$ cat src/rtl/ov7670_reg_sequencer_pkg.sv
// ov7670_pkg -- shared types and constants for the OV7670 register sequencer.
//   BASE_REGS / NUM_REGS : size of the init table (NUM_REGS grows by 2 when
//                          OV7670_TEST_PATTERN_EN is defined, adding colour bars)
//   reg_entry_t          : one 16-bit {addr,data} table entry
//   state_t              : sequencer FSM encoding
//   REG_*                : OV7670 register addresses used by the table
// Macro: OV7670_TEST_PATTERN_EN (optional test-pattern entries).
package ov7670_pkg;

  localparam int BASE_REGS = 10;
`ifdef OV7670_TEST_PATTERN_EN
  localparam int NUM_REGS  = BASE_REGS + 2;
`else
  localparam int NUM_REGS  = BASE_REGS;
`endif
  localparam int IDX_W     = $clog2(NUM_REGS);

  // COM7 soft reset needs time before the next write lands.
  localparam int COM7_RST_DLY = 10;

  typedef struct packed {
    logic [7:0] addr;
    logic [7:0] data;
  } reg_entry_t;

  typedef enum logic [2:0] {
    RST_PULSE,
    SETTLE,
    ISSUE,
    WAIT,
    NEXT,
    DONE,
    FAIL
  } state_t;

  localparam logic [7:0] REG_COM1        = 8'h04;
  localparam logic [7:0] REG_COM3        = 8'h0C;
  localparam logic [7:0] REG_CLKRC       = 8'h11;
  localparam logic [7:0] REG_COM7        = 8'h12;
  localparam logic [7:0] REG_COM8        = 8'h13;
  localparam logic [7:0] REG_TSLB        = 8'h3A;
  localparam logic [7:0] REG_COM14       = 8'h3E;
  localparam logic [7:0] REG_COM15       = 8'h40;
  localparam logic [7:0] REG_SCALING_XSC = 8'h70;
  localparam logic [7:0] REG_SCALING_YSC = 8'h71;
  localparam logic [7:0] REG_RGB444      = 8'h8C;

endpackage

$ cat src/rtl/ov7670_reg_sequencer_if.sv
// ov7670_reg_sequencer_if -- write-request bus between the sequencer and an
// SCCB master.
//   sccb_req/addr/data : write request, held stable until sccb_done
//   sccb_done          : one-cycle completion pulse from the SCCB master
//   sccb_nack          : valid with sccb_done, camera did not acknowledge
// Modports: master (sequencer side), slave (SCCB master side).
interface ov7670_reg_sequencer_if;
  logic       sccb_req;
  logic [7:0] sccb_addr;
  logic [7:0] sccb_data;
  logic       sccb_done;
  logic       sccb_nack;

  modport master (output sccb_req, sccb_addr, sccb_data,
                  input  sccb_done, sccb_nack);
  modport slave  (input  sccb_req, sccb_addr, sccb_data,
                  output sccb_done, sccb_nack);
endinterface

$ cat src/rtl/ov7670_reg_sequencer_rom.sv
// ov7670_reg_rom -- combinational init table, index in, {addr,data} out.
//   idx_i   : table index (0..NUM_REGS-1)
//   entry_o : register address/data at that index (0 when out of range)
// Macro: OV7670_TEST_PATTERN_EN appends the 8-bar colour-bar entries.
module ov7670_reg_rom
  import ov7670_pkg::*;
(
  input  logic [IDX_W-1:0] idx_i,
  output reg_entry_t       entry_o
);

  always_comb begin
    entry_o = '0;
    case (int'(idx_i))
      0:  entry_o = '{REG_COM7,   8'h80};  // soft reset, all regs to default
      1:  entry_o = '{REG_COM7,   8'h04};  // RGB output
      2:  entry_o = '{REG_CLKRC,  8'h01};
      3:  entry_o = '{REG_COM3,   8'h00};
      4:  entry_o = '{REG_COM14,  8'h00};
      5:  entry_o = '{REG_COM15,  8'hD0};  // RGB565, full range
      6:  entry_o = '{REG_RGB444, 8'h00};
      7:  entry_o = '{REG_COM1,   8'h00};
      8:  entry_o = '{REG_TSLB,   8'h04};
      9:  entry_o = '{REG_COM8,   8'hE7};
`ifdef OV7670_TEST_PATTERN_EN
      10: entry_o = '{REG_SCALING_XSC, 8'h3A};
      11: entry_o = '{REG_SCALING_YSC, 8'hB5};
`endif
      default: entry_o = '0;
    endcase
  end

endmodule

$ cat src/rtl/ov7670_reg_sequencer.sv
// ov7670_reg_sequencer -- powers up an OV7670: pulses its reset, waits for it
// to settle, then writes the init table over SCCB with per-register retries.
//   clk, reset    : core clock, async active-high reset
//   restart       : one-cycle pulse, replays the whole sequence from any state
//   sccb          : write-request bus (master modport)
//   ov7670_reset  : active-low camera reset
//   ov7670_pwrdn  : camera power-down, always 0
//   start_capture : level, all registers written
//   error         : level, a register exhausted its retries
// Parameters: RESET_CYCLES, SETTLE_CYCLES, MAX_RETRY.
// Macro: OV7670_TEST_PATTERN_EN (table length, see ov7670_pkg).
module ov7670_reg_sequencer
  import ov7670_pkg::*;
#(
  parameter int RESET_CYCLES  = 25000,
  parameter int SETTLE_CYCLES = 25000,
  parameter int MAX_RETRY     = 3
) (
  input  logic                          clk,
  input  logic                          reset,
  input  logic                          restart,
  ov7670_reg_sequencer_if.master        sccb,
  output logic                          ov7670_reset,
  output logic                          ov7670_pwrdn,
  output logic                          start_capture,
  output logic                          error
);

  localparam int CNT_MAX_A = (RESET_CYCLES > SETTLE_CYCLES) ? RESET_CYCLES : SETTLE_CYCLES;
  localparam int CNT_MAX   = (CNT_MAX_A > COM7_RST_DLY + 1) ? CNT_MAX_A : COM7_RST_DLY + 1;
  localparam int CNT_W     = $clog2(CNT_MAX + 1);
  localparam int RETRY_W   = (MAX_RETRY > 0) ? $clog2(MAX_RETRY + 1) : 1;

  localparam logic [CNT_W-1:0] RST_LAST = CNT_W'(RESET_CYCLES - 1);
  localparam logic [CNT_W-1:0] SET_LAST = CNT_W'(SETTLE_CYCLES - 1);
  localparam logic [CNT_W-1:0] CNT_TOP  = CNT_W'(CNT_MAX);

  state_t             state_q, state_d;
  logic [CNT_W-1:0]   cnt_q, cnt_d;
  logic [IDX_W-1:0]   idx_q, idx_d;
  logic [RETRY_W-1:0] retry_q, retry_d;
  logic               req_q, req_d;
  logic [7:0]         addr_q, addr_d;
  logic [7:0]         data_q, data_d;
  logic [CNT_W-1:0]   next_last;
  reg_entry_t         rom_entry;

  ov7670_reg_rom u_rom (
    .idx_i   (idx_q),
    .entry_o (rom_entry)
  );

  // After the COM7 soft reset the camera needs extra idle time.
  assign next_last = (idx_q == '0) ? CNT_W'(COM7_RST_DLY) : '0;

  always_ff @(posedge clk or posedge reset) begin
    if (reset) begin
      state_q <= RST_PULSE;
      cnt_q   <= '0;
      idx_q   <= '0;
      retry_q <= '0;
      req_q   <= 1'b0;
      addr_q  <= '0;
      data_q  <= '0;
    end else begin
      state_q <= state_d;
      cnt_q   <= cnt_d;
      idx_q   <= idx_d;
      retry_q <= retry_d;
      req_q   <= req_d;
      addr_q  <= addr_d;
      data_q  <= data_d;
    end
  end

  always_comb begin
    state_d = state_q;
    // Saturating count: it is only meaningful in delay states and never wraps.
    cnt_d   = (cnt_q == CNT_TOP) ? cnt_q : cnt_q + CNT_W'(1);
    idx_d   = idx_q;
    retry_d = retry_q;
    req_d   = req_q;
    addr_d  = addr_q;
    data_d  = data_q;

    if (restart) begin
      // Wins over everything, including a coincident sccb_done.
      state_d = RST_PULSE;
      cnt_d   = '0;
      idx_d   = '0;
      retry_d = '0;
      req_d   = 1'b0;
      addr_d  = '0;
      data_d  = '0;
    end else begin
      unique case (state_q)
        RST_PULSE: if (cnt_q == RST_LAST) begin
          state_d = SETTLE;
          cnt_d   = '0;
        end
        SETTLE: if (cnt_q == SET_LAST) begin
          state_d = ISSUE;
          cnt_d   = '0;
          idx_d   = '0;
        end
        ISSUE: begin
          req_d   = 1'b1;
          addr_d  = rom_entry.addr;
          data_d  = rom_entry.data;
          state_d = WAIT;
        end
        WAIT: if (sccb.sccb_done) begin
          req_d = 1'b0;
          if (!sccb.sccb_nack) begin
            state_d = NEXT;
            retry_d = '0;
            cnt_d   = '0;
          end else if (retry_q < RETRY_W'(MAX_RETRY)) begin
            state_d = ISSUE;
            retry_d = retry_q + RETRY_W'(1);
          end else begin
            state_d = FAIL;
          end
        end
        NEXT: if (cnt_q == next_last) begin
          cnt_d = '0;
          if (idx_q == IDX_W'(NUM_REGS - 1)) begin
            state_d = DONE;
          end else begin
            idx_d   = idx_q + IDX_W'(1);
            state_d = ISSUE;
          end
        end
        DONE, FAIL: ;
        default: state_d = RST_PULSE;
      endcase
    end
  end

  assign sccb.sccb_req  = req_q;
  assign sccb.sccb_addr = addr_q;
  assign sccb.sccb_data = data_q;
  assign ov7670_reset   = (state_q != RST_PULSE);
  assign ov7670_pwrdn   = 1'b0;
  assign start_capture  = (state_q == DONE);
  assign error          = (state_q == FAIL);

endmodule

$ cat src/flat_wrapper.sv
// flat-port wrapper written by rule: the top's interface ports become plain ports
module ov7670_reg_sequencer_flat import ov7670_pkg::*;
#(
  parameter int RESET_CYCLES  = 25000,
  parameter int SETTLE_CYCLES = 25000,
  parameter int MAX_RETRY     = 3
)
  (clk, reset, restart, ov7670_reset, ov7670_pwrdn, start_capture, error, sccb_sccb_req, sccb_sccb_addr, sccb_sccb_data, sccb_sccb_done, sccb_sccb_nack);
  ov7670_reg_sequencer_if sccb_i ();
  input  logic clk;
  input  logic reset;
  input  logic restart;
  output logic ov7670_reset;
  output logic ov7670_pwrdn;
  output logic start_capture;
  output logic error;
  output wire logic [$bits(sccb_i.sccb_req)-1:0] sccb_sccb_req;
  output wire logic [$bits(sccb_i.sccb_addr)-1:0] sccb_sccb_addr;
  output wire logic [$bits(sccb_i.sccb_data)-1:0] sccb_sccb_data;
  input wire logic [$bits(sccb_i.sccb_done)-1:0] sccb_sccb_done;
  input wire logic [$bits(sccb_i.sccb_nack)-1:0] sccb_sccb_nack;
  assign sccb_sccb_req = sccb_i.sccb_req;
  assign sccb_sccb_addr = sccb_i.sccb_addr;
  assign sccb_sccb_data = sccb_i.sccb_data;
  assign sccb_i.sccb_done = sccb_sccb_done;
  assign sccb_i.sccb_nack = sccb_sccb_nack;
  ov7670_reg_sequencer #(.RESET_CYCLES(RESET_CYCLES), .SETTLE_CYCLES(SETTLE_CYCLES), .MAX_RETRY(MAX_RETRY)) u_core (.clk(clk), .reset(reset), .restart(restart), .sccb(sccb_i), .ov7670_reset(ov7670_reset), .ov7670_pwrdn(ov7670_pwrdn), .start_capture(start_capture), .error(error));
endmodule
$ cat config.mk
export PLATFORM = ihp-sg13g2
export DESIGN_NAME = ov7670_reg_sequencer_flat
export DESIGN_NICKNAME = d
export VERILOG_FILES = /design/src/rtl/ov7670_reg_sequencer_pkg.sv /design/src/rtl/ov7670_reg_sequencer_if.sv /design/src/rtl/ov7670_reg_sequencer_rom.sv /design/src/rtl/ov7670_reg_sequencer.sv /design/src/flat_wrapper.sv
export SDC_FILE = /design/constraint.sdc
export NUM_CORES = 1
export LEC_CHECK = 0
export ABC_AREA = 1
export BUFFER_PORTS_ARGS = -buffer_cell sg13g2_buf_2
export CAP_MARGIN = 20
export CELL_PAD_IN_SITES_DETAIL_PLACEMENT = 0
export CELL_PAD_IN_SITES_GLOBAL_PLACEMENT = 1
export CORE_ASPECT_RATIO = 0.6
export CORE_UTILIZATION = 35
export CTS_CLUSTER_SIZE = 8
export DETAILED_ROUTE_END_ITERATION = 12
export PLACE_DENSITY = 0.76
export SLEW_MARGIN = 20
export SYNTH_ARGS = -nofsm -noshare
export SYNTH_HDL_FRONTEND = slang
export SYNTH_HIERARCHICAL = 1
export SYNTH_SLANG_ARGS = --single-unit
$ cat constraint.sdc
create_clock -name clk -period 2.3 [get_ports clk]
set_input_delay 0.575 -clock clk [delete_from_list [all_inputs] [get_ports clk]]
set_output_delay 0.575 -clock clk [all_outputs]
set_load 0.005 [all_outputs]
==> impl_metrics.csv, run 1 <==
group,metric,value,unit
setup_path,crit_type,"flip-flop to flip-flop",
routing,drt_iter0_drc,108,
routing,first_pass_iters,4,
setup_path,crit_required,2420,ps
floorplanning,rows,21,
placement,io_buffers,24,
timing,fin_crit_sh,65.6,%
yosys,synth-seq-cells,41,
yosys,syn-cell-area,4000,sq um
final_layout,multi_input_area,1630,sq um
clocking,cts_setup_buffers,0,
clocking,clk_latency,230,ps
floorplanning,die-area,20400,sq um
grt,grt_pass1_wl,11600,microns
routing,vias,1912,
routing,wire_per_inst,20.5,microns
yosys,syn-num-nets,299,
setup_path,start_kind,"flip-flop",
final_layout,stdcell_area,4420,sq um
routing,drcViolationCount,0,
yosys,yosysWarningCount,5,
floorplanning,ios,26,
grt,track_usage,5.04,%
setup_path,path_max_fanout,5,
yosys,synth.top_cell.area_share,50.2,%
timing,fin_worst_skew,5.84,ps
clocking,cts_root_buffer,"buf_4",
setup_path,crit-reg2reg-launch,"u_core/cnt_q[1]",
worst_hold_path,min_path_type,"flip-flop to flip-flop",
worst_hold_path,whs_path_depth,2,
clocking,cts_hold_buf,0,
floorplanning,start_util,36.6,%
yosys,netlist_instances,294,
grt,grt_max_degree,9,
grt,overflow,0,
routing,wl,6940,microns
routing,antenna_left,0,
setup_path,rrSetupSlack,790,ps
power,power_frac_seq,72.1,%
placement,hpwl,5350,microns
power,ir_drop,2.95,mV
final_layout,nets,338,
grt,grt_pass1_vias,2029,
clocking,clkTransAtPathRegs,50,ps
timing,finalSetupTns,0,ps
timing,hold_viol,0,
clocking,cts-buffers-inserted,9,
yosys,synth_seq_area_share,50.2,%
timing,post-route-min-period,1510,ps
floorplanning,tapCellCount,0,
clocking,clkSinkCount,41,
outcome,status,"finished clean",
floorplanning,fp.dieW,173,microns
setup_path,worstSetupStartpoint,"u_core/cnt_q[1]",
final_layout,seq_area,2010,sq um
yosys,yosysMostFrequentCell,"nand2_1",
clocking,cts.path.max_buffers,2,
timing,rsz0062_at_grt,"false",
setup_path,reg2reg_to,"u_core/cnt_q[14]",
clocking,cts_max_level,3,
run,maxCapViolCount,0,
power,power_switching,220,uW
worst_hold_path,hold_start,"u_core/sccb.sccb_data[1]",
grt,grt_antenna_before_repair,0,
yosys,synth.distinct_cells,23,
placement,gp_congestion,0.468,
clocking,postCtsResizedCells,0,
power,power_density,312,nW/um^2
timing,slew_headroom,85.3,%
floorplanning,coreArea,10900,sq um
final_layout,drive_above_1_share,12.7,%
power,leakagePower,0.421,uW
setup_path,reg2reg_depth,9,
yosys,ys_top_cells_by_count,"nand2_1, inv_1, dfrbpq_1",
power,pwr-share-clk,23.6,%
final_layout,area_growth,10.4,%
clocking,cts_tree,"built",
power,power_frac_comb,4.2,%
routing,viasPerCell,5.66,
yosys,synth_top_area_cell,"dfrbpq_1",
timing,maxSlewViolCount,0,
power,intPower,1160,uW
yosys,synth_area_leaders,"dfrbpq_1, nand2_1, inv_1, nor2_1, o21ai_1",
final_layout,antenna_cells,0,
power,p_sw_share,16.0,%
placement,place_area,4250,sq um
setup_path,cp.arrival,1630,ps
floorplanning,die_h,118,microns
timing,drv_fanout,0,
timing,fmax,0.663,GHz
yosys,ys.flop_type,"dfrbpq_1",
timing,setup_viol,0,
yosys,avgSynthCellArea,13.6,sq um
setup_path,worst_setup_path_end_kind,"flip-flop",
worst_hold_path,whs_endpoint,"u_core/sccb.sccb_data[1]",
final_layout,n_fill_cell,700,
timing,worst_pin_slew,369,ps
## kinds of logic after synthesis
logic type / after synthesis / share of synthesized area (%)
simple gates: 151 / 31.7
buf+inv: 61 / 8.66
flops: 41 / 50.2
compound gates: 38 / 8.66
other cells: 2 / 0.363
xor+xnor: 1 / 0.363
## power groups by stage
| stage | Combinational [uW] | Sequential (uW) | Clock (uW) |
|---|---|---|---|
| finish | 58.3 | 993 | 325 |
| global route | 67.6 | 993 | 367 |
| CTS | 59.0 | 993 | 338 |
| detailed placement | 58.4 | 1010 | 0 |
| global placement | 58.5 | 1010 | 0 |
| floorplan | 40.4 | 1000 | 0 |
## registers in the layout (all words and copies together) (netlist names)
signal and flops:
u_core/sccb.sccb_data 8, u_core/idx_q 4, u_core/cnt_q 15, u_core/sccb.sccb_addr 8, u_core/state_q 3, u_core/retry_q 2
u_core/sccb.sccb_req 1
## worst max-delay path, stage by stage (launching register included)
cell and delay [ps]:
dfrbpq_1 230, nand2_2 90, nor3_2 130, nand4_1 210
nor3_2 180, nand3_1 180, nor3_2 170, nand2_2 90
nand2_2 40, nor2b_2 90
## through the flow
| step | worst slack [ps] | utilization (%) | instances | power [uW] | hold WS, ps |
|---|---|---|---|---|---|
| after floorplan | 803 | - | 294 | 1050 | 272 |
| final | 792 | 40.4 | 338 | 1380 | 291 |
| after CTS | 786 | 40.4 | 338 | 1390 | 294 |
| after global routing | 569 | 40.4 | 338 | 1430 | 313 |
| after global placement | 797 | 38.8 | 322 | 1060 | 278 |
| after detailed placement | 776 | 38.8 | 322 | 1060 | 281 |
## per-layer routing
layer / global-route usage (%) / routed length, microns / up-vias
Metal1: - / - / 1044
Metal3: 9.29 / 3660 / 16
Metal5: 0 / 0 / -
Metal2: 11.0 / 3210 / 852
Metal4: 0 / 65 / 0
## final cells by class
type                            instances  share of cell area, %
Clock buffer                            9                   2.96
Clock inverter                          7                  0.863
Inverter                               54                   6.70
Multi-Input combinational cell        190                   36.9
Sequential cell                        41                   45.5
Tie cell                                2                  0.329
Timing Repair Buffer                   35                   6.74
## cells in the final DEF, fill, tap and decap left out, drive strengths merged
| cell type | Yosys | routed |
|---|---|---|
| nor4 | 4 | 4 |
| a22oi | 1 | 1 |
| nand2 | 58 | 58 |
| and2 | 1 | 1 |
| nor3 | 18 | 18 |
| nand4 | 3 | 3 |
| xnor2 | 1 | 1 |
| nand3 | 20 | 20 |
| tielo | 2 | 2 |
| buf | 7 | 44 |
| nand2b | 2 | 2 |
| nor2 | 36 | 36 |
| o21ai | 27 | 27 |
| dfrbpq | 41 | 41 |
| nor2b | 5 | 5 |
| nand3b | 4 | 4 |
| a21oi | 10 | 10 |
| inv | 54 | 61 |
## worst max path at each step
stage / end / slack, ps / cells after the start
after floorplan: u_core/cnt_q[0] / 800 / 1
after global placement: u_core/cnt_q[13] / 800 / 8
after detailed placement: u_core/cnt_q[13] / 780 / 8
after CTS: u_core/cnt_q[14] / 790 / 9
after global routing: u_core/cnt_q[14] / 570 / 10
final: u_core/cnt_q[14] / 790 / 9
No activity file was read; power rests on OpenSTA's default activity.
==> inputs of run 2 (changes only) <==
Settings changed: PLACE_DENSITY 0.76 to 0.79.
Clock period 2.3 ns to 1.3 ns, I/O delays scaled along.
==> run 2 against run 1 <==
Effect of this change:
- the flow now finishes with violations (negative setup slack)
- flip-flop and latch count is the same
- die area is the same
- critical endpoint is now u_core/cnt_q[6]
- global-route usage up 0.23 points
- utilization is 5.0 points higher
- first-iteration DRC count shrank 19%
- clock-buffer cell count did not move
- combinational power increased by 130%
- routed wire length up 14%
- clock power up 77%
==> impl_metrics.csv, run 2 (synthesized netlist as in run 1, its figures left out) <==
group,metric,value,unit
power,power,2470,uW
routing,vias,2104,
final_layout,largest_reg_flops,15,
clocking,cts.path.max_buffers,2,
final_layout,nets,388,
setup_path,crit_type,"flip-flop to flip-flop",
routing,first_pass_iters,4,
routing,wl_metal4,93,microns
placement,place_area,4440,sq um
grt,track_usage,5.27,%
timing,hold_viol,0,
power,ir_drop,8.56,mV
outcome,violations,"negative setup slack",
clocking,clkTransAtPathRegs,50,ps
grt,grt_pass1_wl,12200,microns
placement,gp_congestion,0.464,
routing,drcViolationCount,0,
timing,post-route-min-period,1350,ps
timing,slew_headroom,90.6,%
final_layout,antenna_cells,0,
timing,worst_pin_slew,236,ps
timing,fin_crit_sh,104,%
timing,fmax,0.743,GHz
setup_path,path_max_fanout,3,
final_layout,final_common_cell,"inv_1",
floorplanning,start_util,36.6,%
floorplanning,die-area,20400,sq um
routing,routed-wl-metal3,3880,microns
floorplanning,coreArea,10900,sq um
clocking,clkSinkCount,41,
setup_path,worstSetupStartpoint,"u_core/cnt_q[1]",
timing,finalSetupTns,-120,ps
run,maxCapViolCount,0,
routing,metal2_length,3920,microns
timing,holdWs,290,ps
worst_hold_path,hold_start,"u_core/sccb.sccb_data[3]",
final_layout,drive_above_1_share,21.6,%
setup_path,crit_required,1400,ps
floorplanning,tapCellCount,0,
floorplanning,die_h,118,microns
clocking,cts_root_buffer,"buf_4",
routing,viasPerCell,5.42,
routing,drt_iter0_drc,88,
floorplanning,rows,21,
grt,grt_antenna_before_repair,0,
clocking,cts_hold_buf,0,
routing,wl,7890,microns
power,leakagePower,0.389,uW
floorplanning,ios,26,
placement,hpwl,5770,microns
setup_path,worst_setup_path_end_kind,"flip-flop",
placement,place_ws,-116,ps
outcome,status,"finished, violations left",
setup_path,start_kind,"flip-flop",
floorplanning,fp.dieW,173,microns
timing,setup_viol,4,
grt,grt_pass1_vias,2153,
setup_path,cp.arrival,1450,ps
clocking,clk_latency,230,ps
placement,io_buffers,24,
timing,fin_worst_skew,4.52,ps
power,power_density,496,nW/um^2
timing,rsz0062_at_grt,"true",
final_layout,final_cell_mix,"inv_1, nand2_1, buf_1, dfrbpq_1, buf_2",
final_layout,n_fill_cell,707,
routing,antenna_left,0,
clocking,cts-buffers-inserted,9,
grt,overflow,0,
timing,setup_ws,-45.9,ps
clocking,cts_max_level,3,
clocking,cts_tree,"built",
worst_hold_path,min_path_type,"flip-flop to flip-flop",
routing,wire_per_inst,20.3,microns
final_layout,stdcell_area,4970,sq um
timing,maxSlewViolCount,0,
timing,drv_fanout,0,
final_layout,top_register,"u_core/cnt_q",
final_layout,area_growth,24.2,%
setup_path,crit-reg2reg-launch,"u_core/cnt_q[1]",
grt,grt_max_degree,9,
run 2: changes by cell type in the layout (fill, tap and decap cells not counted), moves of 3 or more:
cell,change
nand2_2,+3
buf_1,+40
dfrbpq_2,+9
inv_2,+3
buf_8,+3
dfrbpq_1,-9
nor2_1,-6
buf_2,+6
inv_1,-4
nand2_1,-3
nor2_2,+6
nor3_1,-6
nor3_2,+6
run 2: stage by stage:
| stage | std cells | utilization, % |
|---|---|---|
| global route | 388 | 45.4 |
| detailed placement | 342 | 40.6 |
| finish | 388 | 45.4 |
| CTS | 369 | 43.1 |
| global placement | 342 | 40.6 |
| floorplan | 294 | - |
run 2: routing by layer:
layer   GRT usage, %  share of wire (%)
Metal2          11.8                 50
Metal3          9.49                 49
Metal4             0                1.2
Metal5             0                  0
run 2: final cells by class:
cell class	instances	area, sq um	share of cell area, %
clock inverters	7	38.1	0.767
repair buffers	85	728	14.6
clock buffers	9	131	2.63
tie cells	2	14.5	0.292
multi-input cells	190	1730	34.7
flip-flops and latches	41	2020	40.8
inverters	54	307	6.17
run 2: worst max-delay path, stage by stage (launching register included):
cell,delay (ps)
dfrbpq_2,200
nand2_2,60
nor3_2,100
buf_1,90
buf_1,70
buf_1,60
buf_1,60
buf_1,60
buf_1,70
buf_1,90
and2_2,130
nand2_1,50
inv_1,60
nor2_1,40
nor3_1,80
run 2: final timing paths:
check,cells after the start,endpoint,slack [ps]
worst min-delay path,2,u_core/sccb.sccb_data[3],290
min in group asynchronous,2,u_core/sccb.sccb_addr[4],460
max in group asynchronous,3,u_core/cnt_q[7],530
worst min register to register,2,u_core/sccb.sccb_data[3],290
worst max-delay path,14,u_core/cnt_q[6],-50
worst max register to register,14,u_core/cnt_q[6],-50
run 2: what timing repair did:
action / 4_1_cts / 5_1_grt
endpoints found under the setup margin: 13 / 18
setup buffers: 11 / 22
gates resized for setup: 9 / 28
pin swaps: 6 / 11
run 2: where the power goes:
part           switching (uW)  internal (uW)
combinational            82.2           50.1
sequential               11.4           1750
clock                     306            270
